<file path="config.mk">
export PLATFORM = ihp-sg13g2
export DESIGN_NAME = traffic_lights_multi
export DESIGN_NICKNAME = d
export VERILOG_FILES = /design/src/rtl/traffic_lights_multi.sv
export SDC_FILE = /design/constraint.sdc
export NUM_CORES = 1
export LEC_CHECK = 0
export BUFFER_PORTS_ARGS = -buffer_cell sg13g2_buf_2
export CAP_MARGIN = 25
export CELL_PAD_IN_SITES_DETAIL_PLACEMENT = 0
export CELL_PAD_IN_SITES_GLOBAL_PLACEMENT = 1
export CORE_UTILIZATION = 45
export DETAILED_ROUTE_END_ITERATION = 6
export MAX_ROUTING_LAYER = Metal4
export PLACE_DENSITY_LB_ADDON = 0.3
export SETUP_SLACK_MARGIN = 0.05
export SLEW_MARGIN = 20
export SYNTH_ARGS = -nofsm -noshare
export SYNTH_HDL_FRONTEND = slang
export SYNTH_SLANG_ARGS = --single-unit
export TNS_END_PERCENT = 50
</file>
<file path="constraint.sdc">
create_clock -name clk_i -period 2.21 [get_ports clk_i]
set_clock_uncertainty 0.1 [all_clocks]
set_input_delay 0.5525 -clock clk_i [delete_from_list [all_inputs] [get_ports clk_i]]
set_output_delay 0.5525 -clock clk_i [all_outputs]
set_load 0.05 [all_outputs]
</file>
<file path="src/rtl/traffic_lights_multi.sv">
// traffic_lights_multi: round-robin multi-approach intersection controller.
// Serves NUM_DIR signal heads in turn with an all-red clearance between
// approaches; supports OFF (dark) and FREE (yellow blink) modes and
// per-approach programmable green/yellow times plus a global clearance time.
module traffic_lights_multi #(
   parameter int NUM_DIR        = 2,
   parameter int CLK_PER_MS     = 2,
   parameter int TIME_W         = 16,
   parameter int RED_YEL_MS     = 50,
   parameter int GREEN_BLINK_MS = 50,
   parameter int BLINK_HALF_MS  = 5,
   parameter int DEF_GREEN_MS   = 500,
   parameter int DEF_YELLOW_MS  = 100,
   parameter int DEF_CLEAR_MS   = 20
) (
   input  logic                       clk_i,
   input  logic                       srst_i,
   input  logic                       cmd_valid_i,
   input  logic [2:0]                 cmd_type_i,
   input  logic [$clog2(NUM_DIR)-1:0] cmd_dir_i,
   input  logic [TIME_W-1:0]          cmd_data_i,
   output logic [NUM_DIR-1:0]         red_o,
   output logic [NUM_DIR-1:0]         yellow_o,
   output logic [NUM_DIR-1:0]         green_o,
   output logic [$clog2(NUM_DIR)-1:0] active_dir_o
);

   localparam int DIR_W   = $clog2(NUM_DIR);
   localparam int CNT_W   = TIME_W + $clog2(CLK_PER_MS) + 1;
   localparam int BLK_CYC = BLINK_HALF_MS * CLK_PER_MS;
   localparam int BLK_W   = (BLK_CYC > 1) ? $clog2(BLK_CYC) : 1;

   localparam logic [2:0] CMD_NORMAL = 3'd0;
   localparam logic [2:0] CMD_OFF    = 3'd1;
   localparam logic [2:0] CMD_FREE   = 3'd2;
   localparam logic [2:0] CMD_GREEN  = 3'd3;
   localparam logic [2:0] CMD_CLEAR  = 3'd4;
   localparam logic [2:0] CMD_YELLOW = 3'd5;

   typedef enum logic [2:0] {
      S_ALL_RED,
      S_RED_YEL,
      S_GREEN,
      S_GREEN_BLINK,
      S_YELLOW,
      S_BLINK_ALL,
      S_DARK
   } state_t;

   // Converts a programmed time in ms into the terminal counter value;
   // a programmed 0 is served as 1 ms.
   function automatic logic [CNT_W-1:0] f_last_cycle(input logic [TIME_W-1:0] ms);
      logic [CNT_W-1:0] t;
      t = (ms == '0) ? CNT_W'(1) : CNT_W'(ms);
      return (t * CNT_W'(CLK_PER_MS)) - CNT_W'(1);
   endfunction

   state_t             r_state;
   state_t             w_state_nxt;
   logic [DIR_W-1:0]   r_dir;
   logic [DIR_W-1:0]   w_dir_nxt;
   logic [CNT_W-1:0]   r_cnt;
   logic [CNT_W-1:0]   r_limit;
   logic [CNT_W-1:0]   w_limit_nxt;
   logic               w_enter;
   logic               w_timed;
   logic [TIME_W-1:0]  r_green  [NUM_DIR];
   logic [TIME_W-1:0]  r_yellow [NUM_DIR];
   logic [TIME_W-1:0]  r_clear;
   logic [TIME_W-1:0]  w_green_sel;
   logic [TIME_W-1:0]  w_yellow_sel;
   logic               r_phase;
   logic [BLK_W-1:0]   r_bcnt;

   assign w_timed = (r_state != S_BLINK_ALL) && (r_state != S_DARK);

   // Next state: timed sequence first, then mode commands override it.
   always_comb begin
      w_state_nxt = r_state;
      w_dir_nxt   = r_dir;
      w_enter     = 1'b0;
      if (w_timed && (r_cnt == r_limit)) begin
         w_enter = 1'b1;
         case (r_state)
            S_ALL_RED:     w_state_nxt = S_RED_YEL;
            S_RED_YEL:     w_state_nxt = S_GREEN;
            S_GREEN:       w_state_nxt = S_GREEN_BLINK;
            S_GREEN_BLINK: w_state_nxt = S_YELLOW;
            default: begin
               w_state_nxt = S_ALL_RED;
               w_dir_nxt   = (r_dir == DIR_W'(NUM_DIR - 1)) ? '0 : r_dir + DIR_W'(1);
            end
         endcase
      end
      if (cmd_valid_i) begin
         if (cmd_type_i == CMD_OFF && r_state != S_DARK) begin
            w_state_nxt = S_DARK;
            w_dir_nxt   = r_dir;
            w_enter     = 1'b1;
         end else if (cmd_type_i == CMD_FREE && r_state != S_BLINK_ALL) begin
            w_state_nxt = S_BLINK_ALL;
            w_dir_nxt   = r_dir;
            w_enter     = 1'b1;
         end else if (cmd_type_i == CMD_NORMAL && !w_timed) begin
            w_state_nxt = S_ALL_RED;
            w_dir_nxt   = '0;
            w_enter     = 1'b1;
         end
      end
   end

   // Duration of the state being entered, from the times held before this edge.
   always_comb begin
      w_green_sel  = '0;
      w_yellow_sel = '0;
      for (int unsigned d = 0; d < NUM_DIR; d++) begin
         if (w_dir_nxt == DIR_W'(d)) begin
            w_green_sel  = r_green[d];
            w_yellow_sel = r_yellow[d];
         end
      end
      case (w_state_nxt)
         S_ALL_RED:     w_limit_nxt = f_last_cycle(r_clear);
         S_RED_YEL:     w_limit_nxt = f_last_cycle(TIME_W'(RED_YEL_MS));
         S_GREEN:       w_limit_nxt = f_last_cycle(w_green_sel);
         S_GREEN_BLINK: w_limit_nxt = f_last_cycle(TIME_W'(GREEN_BLINK_MS));
         S_YELLOW:      w_limit_nxt = f_last_cycle(w_yellow_sel);
         default:       w_limit_nxt = '0;
      endcase
   end

   // State, approach, duration counter and blink phase registers.
   always_ff @(posedge clk_i) begin
      if (srst_i) begin
         r_state <= S_ALL_RED;
         r_dir   <= '0;
         r_cnt   <= '0;
         r_limit <= f_last_cycle(TIME_W'(DEF_CLEAR_MS));
         r_phase <= 1'b1;
         r_bcnt  <= '0;
      end else begin
         r_state <= w_state_nxt;
         r_dir   <= w_dir_nxt;
         if (w_enter) begin
            r_cnt   <= '0;
            r_limit <= w_limit_nxt;
         end else if (w_timed) begin
            r_cnt <= r_cnt + CNT_W'(1);
         end
         if (w_enter && (w_state_nxt == S_GREEN_BLINK || w_state_nxt == S_BLINK_ALL)) begin
            r_phase <= 1'b1;
            r_bcnt  <= '0;
         end else if (!w_enter && (r_state == S_GREEN_BLINK || r_state == S_BLINK_ALL)) begin
            if (r_bcnt == BLK_W'(BLK_CYC - 1)) begin
               r_bcnt  <= '0;
               r_phase <= ~r_phase;
            end else begin
               r_bcnt <= r_bcnt + BLK_W'(1);
            end
         end
      end
   end

   // Programmable time registers, written by commands 3/4/5.
   always_ff @(posedge clk_i) begin
      if (srst_i) begin
         for (int unsigned d = 0; d < NUM_DIR; d++) begin
            r_green[d]  <= TIME_W'(DEF_GREEN_MS);
            r_yellow[d] <= TIME_W'(DEF_YELLOW_MS);
         end
         r_clear <= TIME_W'(DEF_CLEAR_MS);
      end else if (cmd_valid_i) begin
         if (cmd_type_i == CMD_CLEAR) begin
            r_clear <= cmd_data_i;
         end
         for (int unsigned d = 0; d < NUM_DIR; d++) begin
            if (cmd_dir_i == DIR_W'(d)) begin
               if (cmd_type_i == CMD_GREEN)  r_green[d]  <= cmd_data_i;
               if (cmd_type_i == CMD_YELLOW) r_yellow[d] <= cmd_data_i;
            end
         end
      end
   end

   // Lamp decode from registered state: non-active approaches show red.
   always_comb begin
      red_o    = '0;
      yellow_o = '0;
      green_o  = '0;
      case (r_state)
         S_DARK: ;
         S_BLINK_ALL: yellow_o = {NUM_DIR{r_phase}};
         default: begin
            red_o = '1;
            for (int unsigned d = 0; d < NUM_DIR; d++) begin
               if (r_dir == DIR_W'(d)) begin
                  case (r_state)
                     S_RED_YEL:     yellow_o[d] = 1'b1;
                     S_GREEN: begin
                        red_o[d]   = 1'b0;
                        green_o[d] = 1'b1;
                     end
                     S_GREEN_BLINK: begin
                        red_o[d]   = 1'b0;
                        green_o[d] = r_phase;
                     end
                     S_YELLOW: begin
                        red_o[d]    = 1'b0;
                        yellow_o[d] = 1'b1;
                     end
                     default: ;
                  endcase
               end
            end
         end
      endcase
   end

   assign active_dir_o = r_dir;

endmodule

</file>
### Word level (Yosys, flattened, before mapping)

Memories as Yosys holds them, arrays and structs flattened.
Cells that the tools add are included.
Widths: inputs -> output; s select.

* register bits: 61
* memory bits (writable): 64
* bits of input ports: 23
* logic and storage cells: 127
* memories kept: 2

* add/subtract/negate cells: 6
* equal/unequal tests: 20
* multiplexer cells: 61
* bitwise logic cells: 5
* reduce and logical (&&, ||, !) cells: 26

Memory list
* r_green: depth 2, bits a word 16, read ports 2, clocked after memory_dff 0, write ports 2, line 67 `logic [TIME_W-1:0] r_green [NUM_DIR];`
* r_yellow: depth 2, bits a word 16, read ports 2, clocked after memory_dff 0, write ports 2, line 68 `logic [TIME_W-1:0] r_yellow [NUM_DIR];`

Operators by type and width (number)
* $mux 16: 9
* $pmux 18 s4: 1
* $sub 17x1->18 const B: 3
* $logic_not 16->1: 3
* $mux 1: 40
* $eq 3x3->1 const B: 7
* $add 18x1->18 const B: 1
* $eq 18x18->1: 1
* $eq 3x2->1 const B: 6
* $mux 3: 5
* $pmux 3 s4: 1
* $reduce_or 2->1: 5
* $eq 3x1->1 const B: 3
* $logic_not 3->1: 3
* $logic_and 1x1->1: 7
* $ne 3x3->1 const B: 2
* $add 4x1->4 const B: 1
* $eq 4x4->1 const B: 1
* $mux 2: 2
* $mux 4: 1
* $or 1x1->1: 4
* $pmux 2 s2: 1
* $reduce_and 2->1: 2
* $reduce_or 4->1: 1
* 6 further kinds: 8

### Logic depth before layout (Yosys ltp)

Gate-level depths: netlist (run 1).

* word-level depth: 13
* gate-level depth with buffers: 13

### Least setup slack after synthesis (run 1)

OpenSTA, ideal clock, no wires.

* kind: input to register
* start: in cmd_type_i[1]
* end: reg r_limit[11]
* arrival: 1.897 ns
* path slack: 0.077 ns
* stages: 12
* buffers on the path: 4
* cell sequence: buf_1 nor2_2 a221oi_1 and4_1 or4_1 buf_2 and2_1 buf_4 buf_4 mux2_1 a22oi_1 a221oi_1

* cells in the longest elaborated chain, start to end: 11
* elaborated cells between the ends (all ways): 33
* classes of those cells: 2 x add/sub; 6 x eq/ne; 17 x mux; 8 x reduce/logical

RTL lines
* start, declared: line 19 `input logic [2:0] cmd_type_i,`
* $logic_not 3->1: line 104 `end else if (cmd_type_i == CMD_NORMAL && !w_timed) begin`
* $logic_and 1x1->1: line 104
* $mux 1: line 104
* $mux 1: line 100 `end else if (cmd_type_i == CMD_FREE && r_state != S_BLINK_ALL) begin`
* $mux 1: line 96 `if (cmd_type_i == CMD_OFF && r_state != S_DARK) begin`
* $mux 1: line 95 `if (cmd_valid_i) begin`
* $mux 16: line 117 `if (w_dir_nxt == DIR_W'(d)) begin`
* $logic_not 16->1: line 54 `t = (ms == '0) ? CNT_W'(1) : CNT_W'(ms);`
* $mux 16: line 54
* $sub 17x1->18: line 55 `return (t * CNT_W'(CLK_PER_MS)) - CNT_W'(1);`
* $pmux 18 s4: line 122 `case (w_state_nxt)`
* end signal, assigned: line 138 `r_limit <= f_last_cycle(TIME_W'(DEF_CLEAR_MS));`
* end signal, assigned: line 146 `r_limit <= w_limit_nxt;`
* end, declared: line 63 `logic [CNT_W-1:0] r_limit;`

Several ways; a longest one is shown, not always the timed one.
A chain may end at the register's enable or synchronous reset.

### Final worst setup path (run 1)

* start: reg r_cnt[12]
* end: reg r_limit[10]

* cells in the longest elaborated chain, start to end: 12
* elaborated cells between the ends (all ways): 32
* classes of those cells: 2 x add/sub; 5 x eq/ne; 20 x mux; 5 x reduce/logical

RTL lines
* start, declared: line 62 `logic [CNT_W-1:0] r_cnt;`
* start signal, assigned: line 148 `r_cnt <= r_cnt + CNT_W'(1);`
* $eq 18x18->1 *: line 82 `if (w_timed && (r_cnt == r_limit)) begin`
* $logic_and 1x1->1 *: line 82
* $mux 1: line 82
* $mux 1: line 104
* $mux 1: line 100
* $mux 1: line 96
* $mux 1: line 95
* $mux 16: line 117
* $logic_not 16->1: line 54
* $mux 16: line 54
* $sub 17x1->18: line 55
* $pmux 18 s4: line 122

Mark *: on every way between the ends. The rest lies on a longest branch, timed or not.

==> results_dict.tcl, run 1 <==
set metrics [dict create \
    status "complete, but fails checks" \
    violations "max-fanout violations" \
    vdd_drop_max_mv 13.1 \
    dieArea_um2 45100 \
    place.gp.congestion 0.603 \
    cts_buffer_depth 3 \
    worstSetupEndpointType "flop" \
    r2r_start "r_cnt[12]" \
    synth.most_common_cell "nand2_1" \
    clkTransAtPathRegs_ps 20 \
    nets 1181 \
    cts_root_buffer "buf_8" \
    synth_comb_area_leader "simple AND/OR/NAND/NOR gates" \
    synth-compound-area-share_pct 13.5 \
    drtPass1Iterations 4 \
    yosys.area.top_type "dfrbpq_1" \
    ys.flop_type "dfrbpq_1" \
    ys_ff_latch 124 \
    rsz0062_at_grt "yes" \
    final-hold-violation-count 0 \
    cts-buffers-inserted 49 \
    cts_sinks 124 \
    crit_arrival_ps 2130 \
    synth-simple-area-share_pct 24.1 \
    core_area_um2 30700 \
    grt_overflow 0 \
    taps 0 \
    drtIter0Drc 343 \
    syn_area_um2 14200 \
    min_from "r_yellow[0][3]" \
    critPathLaunch "r_cnt[12]" \
    dp_hpwl_um 23300 \
    dieWidth_um 212 \
    area_growth_pct 19.6 \
    timing.final.crit_share_pct 91.1 \
    period_needed_ps 2010 \
    crit_fanout 8 \
    slowest_delay_ps 260 \
    maxCapViolCount 0 \
    drt-total-wl_um 29100 \
    clkLatencyLatePin_ps 370 \
    drive_gt1_share_pct 8.97 \
    synth_common_cells "nand2_1, dfrbpq_1, o21ai_1" \
    synth.distinct_cells 34 \
    hold_buffers 0 \
    critPathSlowestCell "or4_1" \
    vias_per_cell 5.94 \
    setup-violations-final 0 \
    n_antenna_cell 0 \
    first_global_vias 7096 \
    syn_avg_cell_area_um2 15.0 \
    synthMuxAreaShare_pct 4.49 \
    ios 30 \
    cp_common_cell "or4_1" \
    tritoncts "built" \
    seq_area_um2 6070 \
    p_leak_uw 0.947 \
    synth_warnings 1 \
    post_drt_wl_per_cell_um 25.1 \
    die_h_um 212 \
    setup_tns_ps 0 \
    initial_utilization_pct 46.1 \
    fillers 1744 \
    cp_data_required_time_ps 2330 \
    dr_wl_metal4_um 767 \
    grtUsageTotal_pct 12.2 \
    antenna_left 0 \
    p_total_uw 6420 \
    syn_inst 945 \
    relSlewSlack_pct 84.4 \
    wl_metal3_um 13400 \
    tightest_slew_ps 392 \
    vias 6888 \
    drc_errors 0 \
    wl_metal2_um 14900 \
    antenna_found_initial 0 \
    io_buffers 29 \
    maxSlewViolCount 0 \
    grt_pass1_wl_um 46000 \
    hp-class "flop to flop" \
    cp_cell_sequence "xnor2_1, nand4_1, or4_1, or4_1, and2_2, buf_8, buf_1, mux2_1, a22oi_1, a221oi_1" \
    crit_path_start_kind "flop" \
    p_per_area_nw_per_um2 379 \
    rows 46 \
    path_class "flop to flop" \
    multi_input_area_um2 7160 \
    drv_fanout 1 \
    grt_max_degree 17 \
    yosysSeqAreaShare_pct 42.9 \
    netlist.area_leader.share_pct 42.9 \
    timing.fmax_ghz 0.497 \
    ctsHtreeMaxLevel 5 \
    synth-xor-area-share_pct 8.41 \
    ys_top_cells_by_area "dfrbpq_1, nand2_1, o21ai_1" \
]
-- path summary, 6_finish.rpt --
path | endpoint | cells past startpoint | slack [ps]
hold / removal | r_yellow[0][3] | 2 | 200
hold reg to reg | r_yellow[0][3] | 2 | 200
setup reg to reg | r_limit[10] | 10 | 200
setup / recovery | r_limit[10] | 10 | 200
-- cell type report --
cell class,instances,share of cell area (%)
clock buffer,49,8.89
clock inverter,4,0.129
inverter,53,1.70
multi-input combinational,694,42.3
sequential,124,35.9
tie,124,5.32
timing repair buffer,112,5.78
-- through the flow --
step	hold WS (ps)	instance area, um2	setup WS, ps	utilization, %	std cells
2_1_floorplan	170	15000	77.4	-	1068
3_3_place_gp	186	15400	-18.8	50.1	1105
3_5_place_dp	192	15400	-55.9	50.1	1105
4_1_cts	198	16900	109	55.0	1158
5_1_grt	215	16900	34.6	55.1	1160
6_report	199	16900	198	55.1	1160
-- registers in the layout (all words and copies together), names as in the netlist --
register / count
r_limit: 17
r_bcnt: 4
r_green: 32
r_yellow: 32
r_cnt: 18
r_state: 3
r_clear: 16
r_phase: 1
active_dir_o: 1
-- kinds of logic (layout without fill, tap and decap cells) --
kind of cell | Yosys count | in the layout
multiplexers | 35 | 35
AO/OA/AOI/OAI | 188 | 188
AND/OR/NAND/NOR | 389 | 389
other | 1 | 124
flip-flops | 124 | 124
XOR/XNOR | 82 | 82
buffers and inverters | 126 | 218
-- cell usage in the layout, fill, tap and decap left out, drive strengths merged, types with 27 or more instances in the layout --
| cell type | n |
|---|---|
| xnor2 | 47 |
| nand2 | 148 |
| mux2 | 35 |
| a22oi | 30 |
| buf | 161 |
| dfrbpq | 124 |
| a21oi | 48 |
| xor2 | 35 |
| nor2 | 47 |
| nor3 | 27 |
| o21ai | 81 |
| nand2b | 29 |
| tiehi | 124 |
| inv | 57 |
-- where the power goes --
part	internal, uW	switching, uW
Sequential	3040	29.0
Clock	2150	878
Combinational	120	210
Total	5300	1120
-- layer usage --
metal   GRT usage (%)  part of all wire [%]  vias to the layer above
Metal4              0                   2.6                        0
Metal3           14.4                    46                      140
Metal2           21.7                    51                     3120
Metal5              -                     0                        -
Metal1              -                     -                     3628
-- critical path, delay by kind of cell, from the launching register on --
| family | cells | cell delay (ps) |
|---|---|---|
| and+or+nand+nor | 4 | 800 |
| AOI/OAI and AO/OA | 2 | 250 |
| DFF | 1 | 220 |
| buffers and inverters | 2 | 190 |
| muxes | 1 | 160 |
| xor gates and xnor gates | 1 | 130 |
-- timing repair --
item,CTS,global route
setup buffers,0,2
setup endpoints to repair,0,14
gates resized for setup,0,5
(Power assumes the default switching activity.)
==> inputs of run 2 (changes only) <==
- ABC_AREA: not set -> 1
- CORE_UTILIZATION: 45 -> 44
==> results_dict.tcl, run 2 <==
set metrics [dict create \
    core_area_um2 29600 \
    cts_buffer_depth 3 \
    layout_commonest_cell "buf_1" \
    crit_arrival_ps 2730 \
    p_leak_uw 0.818 \
    cts_root_buffer "buf_8" \
    grtUsageTotal_pct 12.0 \
    tritoncts "built" \
    p_per_area_nw_per_um2 352 \
    synth.distinct_cells 36 \
    antenna_left 0 \
    ys_ff_latch 124 \
    dp_slack_ps -533 \
    cp_data_required_time_ps 2360 \
    slowest_delay_ps 190 \
    drtIter0Drc 301 \
    drtPass1Iterations 4 \
    relSlewSlack_pct 87.2 \
    final-hold-violation-count 0 \
    first_global_vias 7208 \
    hp-class "flop to flop" \
    clkLatencyLatePin_ps 380 \
    dieArea_um2 44000 \
    status "complete, but fails checks" \
    setup_tns_ps -4370 \
    p_total_uw 6410 \
    yosys.area.top_type "dfrbpq_1" \
    grt_overflow 0 \
    vdd_drop_max_mv 19.5 \
    drive_gt1_share_pct 20.3 \
    cts_sinks 124 \
    cts-buffers-inserted 49 \
    syn_avg_cell_area_um2 14.3 \
    taps 0 \
    dieWidth_um 210 \
    rows 45 \
    timing.fmax_ghz 0.389 \
    ys_top_cells_by_area "dfrbpq_1, nand2_1, o21ai_1" \
    drt-total-wl_um 28300 \
    worst_slack_ps -363 \
    drv_fanout 1 \
    critPathSlowestCell "dfrbpq_2" \
    maxCapViolCount 0 \
    vias_per_cell 5.24 \
    netlist.area_leader.share_pct 45.2 \
    synth_common_cells "nand2_1, dfrbpq_1, inv_1" \
    crit_fanout 8 \
    die_h_um 210 \
    worstSetupEndpointType "flop" \
    hold_buffers 0 \
    cp_common_cell "nand2_2" \
    path_class "flop to flop" \
    syn_area_um2 13400 \
    tightest_slew_ps 320 \
    grt_pass1_wl_um 44300 \
    rsz0062_at_grt "yes" \
    nets 1379 \
    final_cell_mix "buf_1, tiehi, dfrbpq_1, inv_1, nand2_1" \
    violations "max-fanout violations, negative setup slack" \
    dp_hpwl_um 22300 \
    ys.flop_type "dfrbpq_1" \
    vias 7118 \
    ios 30 \
    drc_errors 0 \
    period_needed_ps 2570 \
    place.gp.congestion 0.628 \
    yosysSeqAreaShare_pct 45.2 \
    ctsHtreeMaxLevel 5 \
    timing.final.crit_share_pct 116 \
    final_util_pct 61.5 \
    maxSlewViolCount 0 \
    area_growth_pct 35.7 \
    syn_inst 936 \
    grt_max_degree 17 \
    setup-violations-final 16 \
    antenna_found_initial 0 \
    initial_utilization_pct 45.3 \
    io_buffers 29 \
    clkTransAtPathRegs_ps 30 \
    n_antenna_cell 0 \
    crit_path_start_kind "flop" \
    reg_top3 "r_green x32, r_yellow x32, r_cnt x18" \
    post_drt_wl_per_cell_um 20.8 \
    synth.most_common_cell "nand2_1" \
    synth_warnings 1 \
]
-- run 2: layout make-up --
cell class              count  area, um2
tie cells                 124        900
multi-input cells         647       6360
fillers                  1641      11400
inverters                 123        726
clock inverters             4       21.8
repair buffers            287       2610
clock buffers              49       1500
flip-flops and latches    124       6090
-- run 2: worst max-delay path: cells and delay by family, from the launching register on --
kind / cells / cell delay [ps]
AO/OA/AOI/OAI: 2 / 150
buffers and inverters: 7 / 680
flip-flops: 1 / 190
XOR/XNOR: 1 / 140
AND/OR/NAND/NOR: 18 / 1200
-- run 2: where the power goes --
part / total [uW] / internal, uW / switching [uW]
sequential: 3060 / 3040 / 22.0
combinational: 331 / 124 / 207
clock: 3020 / 2150 / 871
total: 6410 / 5310 / 1100
-- run 2: final timing paths --
| path | start | to | slack, ps | cells past startpoint |
|---|---|---|---|---|
| worst max-delay path | r_cnt[13] | r_limit[15] | -360 | 28 |
| worst min-delay path | r_green[0][9] | r_green[0][9] | 200 | 2 |
| worst max register to register | r_cnt[13] | r_limit[15] | -360 | 28 |
| worst min register to register | r_green[0][9] | r_green[0][9] | 200 | 2 |
-- run 2: timing repair --
action	4_1_cts	5_1_grt
gates resized for setup	43	44
pin swaps	31	42
endpoints found under the setup margin	18	20
setup buffers	27	14
-- run 2: stage by stage --
| stage | std cells | instance area, um2 | hold WS (ps) |
|---|---|---|---|
| finish | 1358 | 18200 | 198 |
| floorplan | 1059 | 14300 | 169 |
| global placement | 1266 | 16000 | 180 |
| detailed placement | 1266 | 16000 | 193 |
| CTS | 1345 | 17900 | 200 |
| global route | 1358 | 18200 | 171 |
-- run 2: logic make-up after synthesis --
family                 Yosys count  share of synthesized area, %
AND/OR/NAND/NOR                428                          27.5
buffers and inverters          164                          9.01
AO/OA/AOI/OAI                  162                          11.1
flip-flops                     124                          45.2
multiplexers                    33                          4.46
XOR/XNOR                        24                          2.59
other                            1                        0.0541
-- run 2: layer usage --
layer / track usage [%] / wire length [um] / vias up
Metal3: 14.2 / 12600 / 164
Metal2: 20.8 / 14600 / 3079
Metal4: 0.170 / 1100 / 0
Metal5: - / 0 / -
Metal1: - / - / 3875
